`config.mk`:
```
export PLATFORM = asap7
export DESIGN_NAME = pipe_hazard_ctrl
export DESIGN_NICKNAME = d
export VERILOG_FILES = /design/src/rtl/pipe_hazard_ctrl.sv
export SDC_FILE = /design/constraint.sdc
export NUM_CORES = 1
export LEC_CHECK = 0
export BUFFER_PORTS_ARGS = -buffer_cell BUFx2_ASAP7_75t_R
export CAP_MARGIN = 0
export CORE_MARGIN = 1
export CORE_UTILIZATION = 41
export CORNER = TC
export DETAILED_ROUTE_END_ITERATION = 10
export PLACE_DENSITY = 0.87
export SYNTH_ARGS = -nofsm -noshare
export SYNTH_HDL_FRONTEND = slang
export SYNTH_SLANG_ARGS = --single-unit
```
`constraint.sdc`:
```
# times in ps, capacitances in fF
create_clock -name clk -period 580 [get_ports clk]
set_input_delay 116 -clock clk [delete_from_list [all_inputs] [get_ports clk]]
set_output_delay 116 -clock clk [all_outputs]
set_load 1 [all_outputs]
```
`src/rtl/pipe_hazard_ctrl.sv`:
```
// Pipeline hazard/flush controller: load-use, MUL/DIV interlock, corrections, interrupts.
// Optional HAZ_PERF_CNT_EN builds the stall/flush performance counters.
module pipe_hazard_ctrl #(
  parameter int STAGES     = 5,
  parameter int MUL_CYCLES = 5,
  parameter int DIV_CYCLES = 34,
  parameter int CNT_W      = 32
) (
  input  logic              clk,
  input  logic              reset,
  input  logic              id_valid,
  input  logic              id_md_start,
  input  logic              id_md_div,
  input  logic              id_md_use,
  input  logic              id_ctrl_xfer,
  input  logic              id_eret,
  input  logic              load_use_stall,
  input  logic              correct_at_ex,
  input  logic              correct_at_mem,
  input  logic              int_req,
  output logic [STAGES-1:0] stage_we,
  output logic [STAGES-1:0] stage_flush,
  output logic              stall,
  output logic              md_busy,
  output logic              exl_set,
  output logic              exl_clr,
  output logic [CNT_W-1:0]  perf_stall_cnt,
  output logic [CNT_W-1:0]  perf_flush_cnt
);

  localparam int MDW = $clog2(DIV_CYCLES + 1);
  localparam logic [MDW-1:0] MUL_LD = MDW'(MUL_CYCLES - 1);
  localparam logic [MDW-1:0] DIV_LD = MDW'(DIV_CYCLES - 1);

  logic [MDW-1:0] md_cnt;
  logic [MDW-1:0] md_cnt_nxt;
  logic           int_pending;
  logic           int_pending_nxt;
  logic           busy_raw;
  logic           md_stall;
  logic           stall_raw;
  logic           md_issue;
  logic           take_ok;
  logic           clr_raw;
  logic           set_raw;

  assign busy_raw  = (md_cnt != '0);
  assign md_stall  = id_valid & (id_md_use | id_md_start) & busy_raw;
  assign stall_raw = load_use_stall | md_stall;

  // A correction in MEM kills the ID instruction, so it must not occupy the unit
  assign md_issue = id_valid & id_md_start & !stall_raw & !correct_at_mem;

  assign take_ok = id_valid & !id_ctrl_xfer & !stall_raw
                 & !correct_at_ex & !correct_at_mem;
  assign clr_raw = id_valid & id_eret & !stall_raw & !correct_at_mem;
  assign set_raw = (int_req | int_pending) & take_ok & !clr_raw;

  assign stall   = !reset & stall_raw;
  assign md_busy = !reset & busy_raw;
  assign exl_set = !reset & set_raw;
  assign exl_clr = !reset & clr_raw;

  always_comb begin
    md_cnt_nxt = md_cnt;
    if (md_issue) begin
      md_cnt_nxt = id_md_div ? DIV_LD : MUL_LD;
    end else if (busy_raw) begin
      md_cnt_nxt = md_cnt - MDW'(1);
    end
  end

  always_comb begin
    int_pending_nxt = int_pending | int_req;
    if (set_raw) begin
      int_pending_nxt = 1'b0;
    end
  end

  always_ff @(posedge clk) begin
    if (reset) begin
      md_cnt      <= '0;
      int_pending <= 1'b0;
    end else begin
      md_cnt      <= md_cnt_nxt;
      int_pending <= int_pending_nxt;
    end
  end

  always_comb begin
    stage_we       = '1;
    stage_flush    = '0;
    stage_we[0]    = !stall_raw;
    stage_we[1]    = !stall_raw;
    stage_flush[1] = set_raw | correct_at_ex | correct_at_mem;
    stage_flush[2] = stall_raw | correct_at_mem;
    if (reset) begin
      stage_we    = '0;
      stage_flush = '1;
    end
  end

`ifdef HAZ_PERF_CNT_EN
  always_ff @(posedge clk) begin
    if (reset) begin
      perf_stall_cnt <= '0;
      perf_flush_cnt <= '0;
    end else begin
      if (stall) begin
        perf_stall_cnt <= perf_stall_cnt + CNT_W'(1);
      end
      if (stage_flush[1]) begin
        perf_flush_cnt <= perf_flush_cnt + CNT_W'(1);
      end
    end
  end
`else
  assign perf_stall_cnt = '0;
  assign perf_flush_cnt = '0;
`endif

endmodule
```
`asap7_excerpts/config.mk`:
```
# Excerpt of asap7/config.mk
# The design's config.mk overrides what is set with ?=.
export DONT_USE_CELLS          = *x1p*_ASAP7* *xp*_ASAP7*
export DONT_USE_CELLS          += SDF* ICG*
export MIN_ROUTING_LAYER       ?= M2
export MIN_CLK_ROUTING_LAYER   ?= M4
export MAX_ROUTING_LAYER       ?= M7
```
`asap7_excerpts/tech.lef`:
```
# Excerpt of asap7/lef/asap7_tech_1x_201209.lef
LAYER M1
  TYPE ROUTING ;
  DIRECTION VERTICAL ;
  PITCH 0.036 ;
  WIDTH 0.018 ;
END M1
LAYER M2
  TYPE ROUTING ;
  DIRECTION HORIZONTAL ;
  WIDTH 0.018 ;
  PITCH 0.045 0.036 ;
END M2
LAYER M3
  TYPE ROUTING ;
  DIRECTION VERTICAL ;
  PITCH 0.036 ;
  WIDTH 0.018 ;
END M3
LAYER M4
  TYPE ROUTING ;
  DIRECTION HORIZONTAL ;
  PITCH 0.048 ;
  WIDTH 0.024 ;
END M4
LAYER M5
  TYPE ROUTING ;
  DIRECTION VERTICAL ;
  PITCH 0.048 ;
  WIDTH 0.024 ;
END M5
LAYER M6
  TYPE ROUTING ;
  DIRECTION HORIZONTAL ;
  PITCH 0.064 ;
  WIDTH 0.032 ;
END M6
LAYER M7
  TYPE ROUTING ;
  DIRECTION VERTICAL ;
  PITCH 0.064 ;
  WIDTH 0.032 ;
  TYPE ROUTING ;
  DIRECTION VERTICAL ;
END M7
# Excerpt of asap7/lef/asap7sc7p5t_28_R_1x_220121a.lef
SITE asap7sc7p5t
  CLASS CORE ;
  SIZE 0.054 BY 0.270 ;
END asap7sc7p5t
```
`asap7_excerpts/setRC.tcl`:
```
# Excerpt of asap7/setRC.tcl
# Resistance in kohm and capacitance in fF, per um of wire. Final timing uses extracted values instead.
set_layer_rc -layer M2 -resistance 4.62311E-02 -capacitance 1.84542E-01
set_layer_rc -layer M3 -resistance 3.63251E-02 -capacitance 1.53955E-01
set_layer_rc -layer M4 -resistance 2.03083E-02 -capacitance 1.89434E-01
set_layer_rc -layer M5 -resistance 1.93005E-02 -capacitance 1.71593E-01
set_layer_rc -layer M6 -resistance 1.18619E-02 -capacitance 1.76146E-01
set_layer_rc -layer M7 -resistance 1.25311E-02 -capacitance 1.47030E-01
set_wire_rc -signal -resistance 3.23151E-02 -capacitance 1.73323E-01
set_wire_rc -clock -resistance 5.13971E-02 -capacitance 1.44549E-01
```
`asap7_excerpts/cells.lib`:
```
/* Parts of the Liberty data used for synthesis and timing (excerpt, values as in the source). It
   holds, for a selection of cell families, the type with the most instances after synthesis of the
   first run. It also covers part of the worst setup path after layout of the first run. Some of
   that path's arcs have their delay table, with only the index points near the path's slews and
   loads. All files have the units and conditions of the first. Other cells, attributes and tables
   are omitted. */
/* asap7/lib/NLDM/asap7sc7p5t_AO_RVT_TT_nldm_211120.lib.gz */
library (asap7sc7p5t_AO_RVT_TT_nldm_211120) {
  delay_model : table_lookup;
  capacitive_load_unit (1,ff);
  leakage_power_unit : "1pW";
  time_unit : "1ps";
  voltage_unit : "1V";
  input_threshold_pct_fall : 50;
  input_threshold_pct_rise : 50;
  nom_temperature : 25;
  nom_voltage : 0.7;
  output_threshold_pct_fall : 50;
  output_threshold_pct_rise : 50;
  slew_lower_threshold_pct_fall : 10;
  slew_lower_threshold_pct_rise : 10;
  slew_upper_threshold_pct_fall : 90;
  slew_upper_threshold_pct_rise : 90;
  operating_conditions (PVT_0P7V_25C) {
    process : 1;
    temperature : 25;
    voltage : 0.7;
  }
  lu_table_template (delay_template_7x7_x1) {
    variable_1 : input_net_transition;
    variable_2 : total_output_net_capacitance;
  }
  cell (AOI21x1_ASAP7_75t_R) {
    area : 0.11664;
    pin (Y) {
      direction : output;
      function : "(!A1 * !B) + (!A2 * !B)";
      timing () {
        related_pin : "A1";
        timing_sense : negative_unate;
        timing_type : combinational;
        cell_fall (delay_template_7x7_x1) {
          index_1 ("40, 80");
          index_2 ("1.44, 2.88");
          values ( \
            "19.3821, 25.0564", \
            "25.2465, 32.6864" \
          );
        }
      }
    }
    pin (A1) {
      direction : input;
      capacitance : 1.11252;
      rise_capacitance : 1.09883;
      fall_capacitance : 1.11252;
    }
    pin (A2) {
      direction : input;
      capacitance : 0.963289;
      rise_capacitance : 0.963289;
      fall_capacitance : 0.962465;
    }
    pin (B) {
      direction : input;
      capacitance : 1.13437;
      rise_capacitance : 1.13437;
      fall_capacitance : 1.1324;
    }
  }
}
/* asap7/lib/NLDM/asap7sc7p5t_INVBUF_RVT_TT_nldm_220122.lib.gz */
library (asap7sc7p5t_INVBUF_RVT_TT_nldm_211120) {
  lu_table_template (delay_template_7x7_x1) {
    variable_1 : input_net_transition;
    variable_2 : total_output_net_capacitance;
  }
  cell (BUFx2_ASAP7_75t_R) {
    area : 0.0729;
    leakage_power () {
      value : 136.426;
    }
    pin (Y) {
      direction : output;
      function : "A";
      timing () {
        related_pin : "A";
        timing_sense : positive_unate;
        timing_type : combinational;
        cell_rise (delay_template_7x7_x1) {
          index_1 ("10, 20");
          index_2 ("1.44, 2.88");
          values ( \
            "18.9382, 22.2233", \
            "22.2077, 25.515" \
          );
        }
      }
    }
    pin (A) {
      direction : input;
      capacitance : 0.534279;
      rise_capacitance : 0.534279;
      fall_capacitance : 0.53423;
    }
  }
}
/* asap7/lib/NLDM/asap7sc7p5t_OA_RVT_TT_nldm_211120.lib.gz */
library (asap7sc7p5t_OA_RVT_TT_nldm_211120) {
  cell (OA21x2_ASAP7_75t_R) {
    area : 0.10206;
    leakage_power () {
      value : 177.822;
    }
    pin (Y) {
      direction : output;
      function : "(A1 * B) + (A2 * B)";
    }
    pin (A1) {
      direction : input;
      capacitance : 0.554684;
      rise_capacitance : 0.547145;
      fall_capacitance : 0.554684;
    }
    pin (A2) {
      direction : input;
      capacitance : 0.584891;
      rise_capacitance : 0.583924;
      fall_capacitance : 0.584891;
    }
    pin (B) {
      direction : input;
      capacitance : 0.572654;
      rise_capacitance : 0.572654;
      fall_capacitance : 0.565111;
    }
  }
}
/* asap7/lib/NLDM/asap7sc7p5t_SEQ_RVT_TT_nldm_220123.lib */
library (asap7sc7p5t_SEQ_RVT_TT_nldm_220123) {
  lu_table_template (delay_template_7x7) {
    variable_1 : input_net_transition;
    variable_2 : total_output_net_capacitance;
  }
  cell (DFFHQNx1_ASAP7_75t_R) {
    area : 0.2916;
    leakage_power () {
      value : 229.737;
    }
    pin (QN) {
      direction : output;
      function : "IQN";
      timing () {
        related_pin : "CLK";
        timing_sense : non_unate;
        timing_type : rising_edge;
        cell_rise (delay_template_7x7) {
          index_1 ("5, 10, 20");
          index_2 ("1.44, 2.88, 5.76");
          values ( \
            "51.7585, 59.6949, 73.0025", \
            "53.4897, 61.4278, 74.7336", \
            "56.7494, 64.6866, 77.9935" \
          );
        }
      }
    }
    pin (CLK) {
      direction : input;
      capacitance : 0.474736;
      rise_capacitance : 0.474467;
      fall_capacitance : 0.474736;
    }
    pin (D) {
      direction : input;
      capacitance : 0.558822;
      rise_capacitance : 0.558822;
      fall_capacitance : 0.555706;
    }
    ff (IQN,IQNN) {
      clocked_on : "CLK";
      next_state : "!D";
    }
  }
}
/* asap7/lib/NLDM/asap7sc7p5t_SIMPLE_RVT_TT_nldm_211120.lib.gz */
library (asap7sc7p5t_SIMPLE_RVT_TT_nldm_211120) {
  lu_table_template (delay_template_7x7_x1) {
    variable_1 : input_net_transition;
    variable_2 : total_output_net_capacitance;
  }
  cell (AND4x1_ASAP7_75t_R) {
    area : 0.10206;
    pin (Y) {
      direction : output;
      function : "(A * B * C * D)";
      timing () {
        related_pin : "C";
        timing_sense : positive_unate;
        timing_type : combinational;
        cell_rise (delay_template_7x7_x1) {
          index_1 ("40, 80");
          index_2 ("2.88, 5.76, 11.52");
          values ( \
            "46.5106, 58.8373, 81.9957", \
            "51.9098, 64.4859, 87.8195" \
          );
        }
      }
    }
    pin (A) {
      direction : input;
      capacitance : 0.59462;
      rise_capacitance : 0.593463;
      fall_capacitance : 0.59462;
    }
    pin (B) {
      direction : input;
      capacitance : 0.552521;
      rise_capacitance : 0.552521;
      fall_capacitance : 0.541169;
    }
    pin (C) {
      direction : input;
      capacitance : 0.549304;
      rise_capacitance : 0.549304;
      fall_capacitance : 0.53609;
    }
    pin (D) {
      direction : input;
      capacitance : 0.567779;
      rise_capacitance : 0.567779;
      fall_capacitance : 0.554802;
    }
  }
  cell (NAND2x1_ASAP7_75t_R) {
    area : 0.08748;
    pin (Y) {
      direction : output;
      function : "(!A) + (!B)";
      timing () {
        related_pin : "B";
        timing_sense : negative_unate;
        timing_type : combinational;
        cell_rise (delay_template_7x7_x1) {
          index_1 ("20, 40, 80");
          index_2 ("0.72, 1.44");
          values ( \
            "13.3084, 16.7799", \
            "17.7759, 22.5123", \
            "24.1527, 30.6965" \
          );
        }
      }
    }
    pin (A) {
      direction : input;
      capacitance : 0.990183;
      rise_capacitance : 0.990183;
      fall_capacitance : 0.953971;
    }
    pin (B) {
      direction : input;
      capacitance : 0.990331;
      rise_capacitance : 0.988843;
      fall_capacitance : 0.990331;
    }
  }
  cell (OR5x1_ASAP7_75t_R) {
    area : 0.11664;
    pin (Y) {
      direction : output;
      function : "(A) + (B) + (C) + (D) + (E)";
      timing () {
        related_pin : "C";
        timing_sense : positive_unate;
        timing_type : combinational;
        cell_fall (delay_template_7x7_x1) {
          index_1 ("20, 40");
          index_2 ("0.72, 1.44, 2.88, 5.76");
          values ( \
            "46.1618, 50.6988, 57.9767, 69.8347", \
            "50.0224, 54.5835, 61.8386, 73.7033" \
          );
        }
      }
    }
    pin (A) {
      direction : input;
      capacitance : 0.516661;
      rise_capacitance : 0.516661;
      fall_capacitance : 0.515297;
    }
    pin (B) {
      direction : input;
      capacitance : 0.469667;
      rise_capacitance : 0.458156;
      fall_capacitance : 0.469667;
    }
    pin (C) {
      direction : input;
      capacitance : 0.468006;
      rise_capacitance : 0.456165;
      fall_capacitance : 0.468006;
    }
    pin (D) {
      direction : input;
      capacitance : 0.468636;
      rise_capacitance : 0.457041;
      fall_capacitance : 0.468636;
    }
    pin (E) {
      direction : input;
      capacitance : 0.505944;
      rise_capacitance : 0.493509;
      fall_capacitance : 0.505944;
    }
  }
}
```
* Use of the excerpt's cells after synthesis of the first run
** Cells by type
- BUFx2 :: count 70, area 5.103 µm²
- DFFHQNx1 :: count 7, area 2.041 µm²
- OA21x2 :: count 7, area 0.714 µm²
- AOI21x1 :: count 3, area 0.350 µm²
- NAND2x1 :: count 3, area 0.262 µm²
- AND4x1 :: count 2, area 0.204 µm²
- OR5x1 :: count 1, area 0.117 µm²
- types not in the excerpt (12) :: count 32, area 2.726 µm²
- all cells :: count 125, area 11.518 µm²

* Slew, load and delay along the final worst setup path of the first run
Extracted parasitics: loads include the wires, and delays are computed at the effective capacitance, not at the whole load.
** Start of the path
- Path kind :: flip-flop to output port
- Clock arrival at the launching flip-flop :: 38.6 ps
** Arcs
- DFFHQNx1 :: arc CLK -> QN, edges rise -> rise, wire delay to the input 0.0 ps, input slew 18.3 ps, load capacitance 4.72 fF, cell delay 72.4 ps, arrival at the output 111.0 ps
- AND4x1 :: arc C -> Y, edges rise -> rise, wire delay to the input 0.4 ps, input slew 54.4 ps, load capacitance 6.20 fF, cell delay 62.1 ps, arrival at the output 173.5 ps
- AOI21x1 :: arc A1 -> Y, edges rise -> fall, wire delay to the input 1.1 ps, input slew 63.4 ps, load capacitance 2.33 fF, cell delay 26.9 ps, arrival at the output 201.5 ps
- OR5x1 :: arc C -> Y, edges fall -> fall, wire delay to the input 0.2 ps, input slew 31.2 ps, load capacitance 1.65 fF, cell delay 53.9 ps, arrival at the output 255.5 ps
- NAND2x1 :: arc B -> Y, edges fall -> rise, wire delay to the input 0.1 ps, input slew 23.3 ps, load capacitance 0.61 fF, cell delay 13.5 ps, arrival at the output 269.2 ps
- BUFx2 :: arc A -> Y, edges rise -> rise, wire delay to the input 0.0 ps, input slew 13.3 ps, load capacitance 1.23 fF, cell delay 19.5 ps, arrival at the output 288.7 ps
** End of the path
- Arrival time :: 288.8 ps
- Required time :: 464.0 ps
- Slack :: 175.2 ps

==> results.yml, run 1 <==
critical_path:
  slowest_stage: "DFFHQNx1"
  cp-end-kind: "output pin"
  max_stage_delay_ps: 72
  crit_arrival_ps: 289
  crit_fanout: 7
  critPathKind: "reg -> out"
  start_kind: "flop"
  crit_required_ps: 464
  cp_cell_sequence: "AND4x1, AOI21x1, OR5x1, NAND2x1, BUFx2"
  critPathTopFamily: "simple AND/OR/NAND/NOR gates"
  critPathBufInv: 1
synthesis:
  yosys.area_share.adder_pct: 0
  syn_area_sq_um: 11.5
  synth_xor_area_share_pct: 1.39
  ys_seq_area_share_pct: 17.7
  yosysMostFrequentCell: "BUFx2"
  synth_async_sr_flop_share_pct: 0
  yosys.area.top_type_share_pct: 44.3
  synth_comb_area_leader: "buffers and inverters"
  synth-compound-area-share_pct: 11.3
  synth_ff_type: "DFFHQNx1"
  synthSimpleGateAreaFrac_pct: 21.4
  synthCells: 125
  synthDistinctLibCells: 19
  yosys_warnings: 1
  yosysTopAreaCell: "BUFx2"
  yosys-top-cells-area: "BUFx2 (44%), DFFHQNx1 (18%), OA21x2 (6.2%)"
  synthTopCellsByCount: "BUFx2 (70), AND3x1 (7), DFFHQNx1 (7), OA21x2 (7)"
  synth_area_per_cell_sq_um: 0.0921
  synth-seq-cells: 7
sta:
  rsz0062_at_grt: "false"
  period_share_pct: 69.8
  drv_slew: 0
  slew_headroom_pct: 77.6
  hold_ws_ps: 74.8
  finalHoldViolations: 0
  setup_tns_ps: 0
  fmax_ghz: 2.47
  finalSetupViolCount: 0
  clock_skew_ps: 3.24
  worst_pin_slew_ps: 71.6
  setup_slack_ps: 175
  finalCriticalPeriod_ps: 405
place:
  gp_congestion: 0.499
  placedInstanceArea_sq_um: 12.0
  place_inst: 180
  pre_cts_ws_ps: 194
  io_buffers: 25
  dp_hpwl_microns: 194
die:
  die_height_microns: 7.30
  die_x_microns: 7.30
  dieArea_sq_um: 53.3
  start_util_pct: 42.9
  coreArea_sq_um: 26.9
  pin_count: 90
  rows: 19
clock_tree:
  clk_pin_slew_ps: 18
  ctsLongestPathBuffers: 2
  cts_tree: "built"
  cts_root_buf: "BUFx2"
  postCtsSetupBuffers: 0
  clock_latency_ps: 39
  cts_buffers: 3
  cts.sinks: 7
  clock_tree.htree_level_count: 1
  cts_resized: 0
  cts_hold_buffers: 0
layout:
  layout.nets: 159
  antenna_cells: 0
  nFillCells: 164
  layout-drive-gt1-share_pct: 29.5
  finish.utilization_pct: 46.1
  fin_area_sq_um: 12.4
  finalNonFillerCells: 184
  regArea_sq_um: 2.04
  multi_input_area_sq_um: 3.92
  area_delta_synth_final_pct: 7.47
routing:
  wl_per_cell_microns: 1.15
  drcViolationCount: 0
  vias: 774
  drtPass1Iterations: 3
  final_antenna_net_count: 0
  drt-vias-per-instance: 4.21
  wl_microns: 211
  drt_iter0_drc: 8
run_status:
  status: "finished, final reports clean"
power_and_ir_drop:
  p_leak_nw: 7.64
  powerDensity_nw_per_um2: 7830
  p_total_uw: 96.9
  ir_worst_vdd_mv: 4.22
min_path:
  min-delay-path-class: "reg -> reg"
global_route:
  grt_pass1_wl_microns: 311
  grt_use_total_pct: 4.63
  overflow: 0
  grt_max_degree: 12
  grt_pass1_vias: 807
flow_run:
  maxCapViolations: 0
-- routing by layer --
metal / GRT usage (%) / wire [microns]
M7: 0 / 0
M6: 0 / 0
M5: 5.15 / 41
M4: 7.23 / 54
M3: 5.06 / 62
M2: 6.93 / 53
-- flip-flops by register name, indices dropped and copies added (netlist names) --
register	count
md_cnt	6
int_pending	1
-- report_power, final --
group          internal [mW]  total (mW)  switching (mW)
clock network         0.0125      0.0185         0.00603
logic                 0.0257      0.0487          0.0230
registers             0.0237      0.0297         0.00604
-- final timing paths --
path	startpoint	slack (ps)	to	cells past startpoint
worst max register to register	md_cnt[0]$_SDFFE_PP0P_	319	int_pending$_SDFF_PP0_	4
worst min register to register	md_cnt[5]$_SDFFE_PP0P_	75	md_cnt[5]$_SDFFE_PP0P_	2
worst max-delay path	md_cnt[0]$_SDFFE_PP0P_	175	stage_flush[1]	5
worst min-delay path	md_cnt[5]$_SDFFE_PP0P_	75	md_cnt[5]$_SDFFE_PP0P_	2
-- logic make-up after synthesis --
group,count (synthesis)
buffers and inverters,77
AND/OR/NAND/NOR,27
AO/OA/AOI/OAI,12
flip-flops,7
XOR/XNOR,1
other,1
-- tightest hold or removal path: cells and delay by family, from the launching register on --
| family | cells | cell delay [ps] |
|---|---|---|
| flip-flops | 1 | 56 |
| AO/OA/AOI/OAI | 2 | 33 |
-- area by class of cell --
class | count | area share, %
Tap cell | 38 | 8.95
Tie cell | 64 | 22.6
Sequential cell | 7 | 16.5
Timing Repair Buffer | 25 | 14.7
Clock buffer | 4 | 3.42
Multi-Input combinational cell | 40 | 31.7
Inverter | 6 | 2.12
-- layout by cell type, fill, tap and decap left out, drive strengths merged --
master  instances
NOR2            6
NAND2           3
OR3             1
DFFHQN          7
AND5            1
OA211           1
XNOR2           1
TIELO          64
AOI21           3
AND2            5
OA21            7
BUF            29
INV             6
OR5             1
OR4             1
OAI21           1
AND4            2
AND3            7
No activity file was read; power rests on OpenSTA's default activity.
==> run 2: changes to the inputs <==
--- a/config.mk
+++ b/config.mk
@@ -8,10 +8,10 @@
 export BUFFER_PORTS_ARGS = -buffer_cell BUFx2_ASAP7_75t_R
 export CAP_MARGIN = 0
 export CORE_MARGIN = 1
-export CORE_UTILIZATION = 41
+export CORE_UTILIZATION = 38
 export CORNER = TC
 export DETAILED_ROUTE_END_ITERATION = 10
-export PLACE_DENSITY = 0.87
+export PLACE_DENSITY = 0.82
 export SYNTH_ARGS = -nofsm -noshare
 export SYNTH_HDL_FRONTEND = slang
 export SYNTH_SLANG_ARGS = --single-unit
==> constraint.sdc (replaced) <==
# times in ps, capacitances in fF
create_clock -name clk -period 379 [get_ports clk]
set_input_delay 75.8 -clock clk [delete_from_list [all_inputs] [get_ports clk]]
set_output_delay 75.8 -clock clk [all_outputs]
set_load 1 [all_outputs]
==> results.yml, run 2 (synthesized netlist as in run 1, its figures left out) <==
critical_path:
  critPathTopFamily: "simple AND/OR/NAND/NOR gates"
  cp_cell_sequence: "AND4x1, AOI21x1, OR5x1, NAND2x1, BUFx2"
  max_stage_delay_ps: 70
  path_depth: 5
  crit_fanout: 7
  r2r_cells: 4
  crit_start: "md_cnt[0]$_SDFFE_PP0P_"
  crit_arrival_ps: 282
  r2r-start: "md_cnt[0]$_SDFFE_PP0P_"
  critPathKind: "reg -> out"
  start_kind: "flop"
  slowest_stage: "DFFHQNx1"
  critPathBufInv: 1
  cp-endpoint: "stage_flush[1]"
  worst-r2r-setup-slack_ps: 121
  reg2reg_to: "int_pending$_SDFF_PP0_"
  crit_required_ps: 303
  cp-end-kind: "output pin"
routing:
  drt_iter0_drc: 1
  wl_microns: 210
  drtPass1Iterations: 2
  final_antenna_net_count: 0
  vias: 783
  drt-vias-per-instance: 4.21
  wl_per_cell_microns: 1.13
  drcViolationCount: 0
die:
  die_x_microns: 7.51
  start_util_pct: 39.1
  dieArea_sq_um: 56.3
  die_height_microns: 7.51
  pin_count: 90
  coreArea_sq_um: 29.5
  rows: 20
clock_tree:
  cts_root_buf: "BUFx2"
  clk_pin_slew_ps: 15
  ctsLongestPathBuffers: 2
  postCtsSetupBuffers: 0
  cts_buffers: 3
  clock_tree.htree_level_count: 1
  clock_latency_ps: 37
  cts.sinks: 7
  cts_tree: "built"
  cts_resized: 0
  cts_hold_buffers: 0
min_path:
  min-delay-path-class: "in -> reg"
power_and_ir_drop:
  ir_worst_vdd_mv: 5.28
  powerDensity_nw_per_um2: 11300
  swShare_pct: 37.7
  seqPwrFrac_pct: 32.9
  p_leak_nw: 7.40
  p_sw_uw: 52.2
  p_comb_share_pct: 53.9
  p_clk_share_pct: 13.2
  internal-power_uw: 86.3
global_route:
  grt_pass1_wl_microns: 318
  m3_usage_pct: 5.56
  grt_use_total_pct: 4.40
  overflow: 0
  use_m2_pct: 6.88
  grt_max_degree: 12
  busiest_layer: "M2"
  grt_use_m4_pct: 5.08
  grt_pass1_vias: 833
place:
  placedInstanceArea_sq_um: 12.0
  io_buffers: 25
  gp_congestion: 0.486
  dp_hpwl_microns: 200
layout:
  nFillCells: 184
  area_delta_synth_final_pct: 6.84
  final_common_cell: "TIELOx1"
  layout_common_cells: "TIELOx1 (64), BUFx2 (29), OA21x2 (7), AND3x1 (7), DFFHQNx1 (7)"
  largest_register_ffs: 6
  fin_area_sq_um: 12.3
  layout-drive-gt1-share_pct: 29.5
  largest-register: "md_cnt"
  antenna_cells: 0
  largestRegisters: "md_cnt (6), int_pending (1)"
  layout.nets: 159
sta:
  worst_pin_slew_ps: 68.3
  finalHoldViolations: 0
  rsz0062_at_grt: "false"
  period_share_pct: 94.5
  clock_skew_ps: 2.03
  drv_slew: 0
  slew_headroom_pct: 78.7
  finalSetupViolCount: 0
  setup_tns_ps: 0
  finalCriticalPeriod_ps: 358
  fmax_ghz: 2.79
run_status:
  status: "finished, final reports clean"
flow_run:
  maxCapViolations: 0
## run 2: worst min-delay path by stage
stage,startpoint,to,depth (start not counted)
3_5_place_dp,md_cnt[5]$_SDFFE_PP0P_,md_cnt[5]$_SDFFE_PP0P_,2
2_1_floorplan,md_cnt[5]$_SDFFE_PP0P_,md_cnt[5]$_SDFFE_PP0P_,2
6_report,int_req,int_pending$_SDFF_PP0_,2
4_1_cts,int_req,int_pending$_SDFF_PP0_,2
3_3_place_gp,md_cnt[5]$_SDFFE_PP0P_,md_cnt[5]$_SDFFE_PP0P_,2
5_1_grt,int_req,int_pending$_SDFF_PP0_,2
## run 2: per-stage QoR
step	util [%]	setup WS, ps	std cells	total power, mW	hold slack, ps
floorplan	-	97.9	188	0.128	72.7
global placement	40.8	64.5	182	0.121	75.9
detailed placement	40.8	61.9	182	0.121	75.5
CTS	41.8	19.4	186	0.139	71.1
global route	41.8	8.42	186	0.145	69.6
finish	41.8	21.0	186	0.138	71.9
## run 2: power groups by stage
stage	sequential (mW)	clock (mW)	combinational [mW]
6_report	0.0456	0.0183	0.0746
5_1_grt	0.0460	0.0200	0.0794
4_1_cts	0.0455	0.0187	0.0749
3_5_place_dp	0.0463	0	0.0746
3_3_place_gp	0.0461	0	0.0746
2_1_floorplan	0.0453	0	0.0829
## run 2: cell type report
type	count	area, sq um	share of cell area, %
clock buffers	4	0.292	2.37
flip-flops and latches	7	2.04	16.6
multi-input cells	40	3.92	31.9
tie cells	64	2.80	22.7
repair buffers	25	1.82	14.8
inverters	6	0.262	2.13
well taps	40	1.17	9.48
## run 2: routing by layer
layer  wire (microns)  vias up
M1                  -      307
M2                 60      330
M3                 68       99
M4                 47       47
M5                 34        0
M6                  0        0
M7                  0        -
==> run 3: changes to the inputs <==
--- a/config.mk
+++ b/config.mk
@@ -5,13 +5,15 @@
 export SDC_FILE = /design/constraint.sdc
 export NUM_CORES = 1
 export LEC_CHECK = 0
+export ABC_CLOCK_PERIOD_IN_PS = 320
 export BUFFER_PORTS_ARGS = -buffer_cell BUFx2_ASAP7_75t_R
 export CAP_MARGIN = 0
 export CORE_MARGIN = 1
-export CORE_UTILIZATION = 38
+export CORE_UTILIZATION = 34
 export CORNER = TC
 export DETAILED_ROUTE_END_ITERATION = 10
-export PLACE_DENSITY = 0.82
+export PLACE_DENSITY = 0.77
+export SLEW_MARGIN = 5
 export SYNTH_ARGS = -nofsm -noshare
 export SYNTH_HDL_FRONTEND = slang
 export SYNTH_SLANG_ARGS = --single-unit
==> constraint.sdc (replaced) <==
# times in ps, capacitances in fF
create_clock -name clk -period 320 [get_ports clk]
set_input_delay 64 -clock clk [delete_from_list [all_inputs] [get_ports clk]]
set_output_delay 64 -clock clk [all_outputs]
set_load 1 [all_outputs]
==> results.yml, run 3 (synthesized netlist as in run 1, its figures left out) <==
run_status:
  status: "finished, final reports clean"
layout:
  finalNonFillerCells: 192
  layout-drive-gt1-share_pct: 31.3
  largest-register: "md_cnt"
  largest_register_ffs: 6
  antenna_cells: 0
  area_delta_synth_final_pct: 11.5
  final_common_cell: "TIELOx1"
  layout.nets: 163
  layout_common_cells: "TIELOx1 (64), BUFx2 (28), OA21x2 (7), AND3x1 (7), DFFHQNx1 (7)"
  largestRegisters: "md_cnt (6), int_pending (1)"
  fin_area_sq_um: 12.8
flow_run:
  maxCapViolations: 0
routing:
  drcViolationCount: 0
  vias: 826
  wl_microns: 223
  drtPass1Iterations: 2
  wl_per_cell_microns: 1.16
  drt-vias-per-instance: 4.30
  drt_iter0_drc: 8
  final_antenna_net_count: 0
clock_tree:
  clock_tree.htree_level_count: 1
  cts.sinks: 7
  cts_buffers: 3
  ctsLongestPathBuffers: 2
  cts_root_buf: "BUFx2"
  postCtsSetupBuffers: 0
  clock_latency_ps: 38
  clk_pin_slew_ps: 15
  cts_hold_buffers: 0
  cts_tree: "built"
  cts_resized: 0
critical_path:
  cp_cell_sequence: "AND4x1, AOI21x1, OR5x1, NAND2x1, BUFx2"
  critPathKind: "reg -> out"
  start_kind: "flop"
  critPathBufInv: 1
  crit_required_ps: 256
  critPathTopFamily: "simple AND/OR/NAND/NOR gates"
  cp-end-kind: "output pin"
  max_stage_delay_ps: 63
  slowest_stage: "DFFHQNx1"
  crit_arrival_ps: 249
  crit_fanout: 4
die:
  die_x_microns: 7.82
  dieArea_sq_um: 61.2
  coreArea_sq_um: 32.8
  pin_count: 90
  rows: 21
  die_height_microns: 7.82
  start_util_pct: 35.2
power_and_ir_drop:
  p_sw_uw: 67.1
  p_clk_share_pct: 17.4
  p_comb_share_pct: 55.6
  ir_worst_vdd_mv: 8.48
  seqPwrFrac_pct: 27.1
  p_leak_nw: 8.15
  swShare_pct: 35.5
  powerDensity_nw_per_um2: 14700
  internal-power_uw: 122
sta:
  clock_skew_ps: 2.84
  worst_pin_slew_ps: 72.4
  drv_slew: 0
  fmax_ghz: 3.19
  finalHoldViolations: 0
  period_share_pct: 97.9
  finalSetupViolCount: 0
  slew_headroom_pct: 77.4
  finalCriticalPeriod_ps: 313
global_route:
  grt_pass1_vias: 865
  grt_use_total_pct: 4.17
  grt_max_degree: 12
  overflow: 0
  grt_pass1_wl_microns: 331
place:
  io_buffers: 25
  place_inst: 186
  placedInstanceArea_sq_um: 12.2
  gp_congestion: 0.484
  dp_hpwl_microns: 201
min_path:
  min-delay-path-class: "in -> reg"
==> run 3: cell types whose count changed in the layout (fill, tap and decap cells not counted) <==
cell,previous run,this run
BUFx2,29,28
BUFx3,0,4
BUFx10,0,1
==> run 3: per-stage QoR <==
step / hold WS, ps / util [%] / total power [mW] / TNS [ps] / worst slack [ps]
finish: 61.0 / 39.2 / 0.189 / 0 / 6.66
floorplan: 72.7 / - / 0.152 / 0 / 50.7
global placement: 75.3 / 37.4 / 0.151 / 0 / 38.2
detailed placement: 75.1 / 37.4 / 0.151 / 0 / 37.2
CTS: 60.3 / 38.7 / 0.184 / 0 / 0.303
global route: 60.5 / 39.2 / 0.196 / -0.986 / -0.986
==> run 3: worst paths after layout <==
kind | startpoint | endpoint | slack [ps] | depth (start not counted)
setup / recovery | md_cnt[1]$_SDFFE_PP0P_ | stage_flush[1] | 7 | 5
setup reg to reg | md_cnt[2]$_SDFFE_PP0P_ | int_pending$_SDFF_PP0_ | 95 | 4
hold reg to reg | md_cnt[5]$_SDFFE_PP0P_ | md_cnt[5]$_SDFFE_PP0P_ | 76 | 2
hold / removal | int_req | int_pending$_SDFF_PP0_ | 61 | 2
==> run 3: worst register-to-register path, stage delays in order, from the launching register on <==
cell and delay [ps]:
DFFHQNx1 62, AND4x1 43, AOI21x1 20, OR5x1 52, OA211x2 41
==> run 3: cell type report <==
cell class              count  area (sq um)
fillers                   202          19.9
multi-input cells          40          3.92
tie cells                  64          2.80
repair buffers             29          2.17
flip-flops and latches      7          2.04
well taps                  42          1.22
clock buffers               4         0.423
inverters                   6         0.262
==> run 3: power by group through the flow <==
| stage | clock network [mW] | registers (mW) | logic [mW] |
|---|---|---|---|
| 2_1_floorplan | 0 | 0.0536 | 0.0981 |
| 3_3_place_gp | 0 | 0.0527 | 0.0980 |
| 3_5_place_dp | 0 | 0.0526 | 0.0985 |
| 4_1_cts | 0.0333 | 0.0517 | 0.0987 |
| 5_1_grt | 0.0344 | 0.0516 | 0.110 |
| 6_report | 0.0328 | 0.0511 | 0.105 |
==> run 3: layer usage <==
| layer | routed length, microns | vias up | track usage [%] |
|---|---|---|---|
| M7 | 0 | - | 0 |
| M6 | 0 | 0 | 0 |
| M5 | 42 | 0 | 4.68 |
| M4 | 55 | 49 | 6.04 |
| M3 | 66 | 97 | 4.44 |
| M2 | 59 | 365 | 6.75 |
| M1 | - | 315 | - |
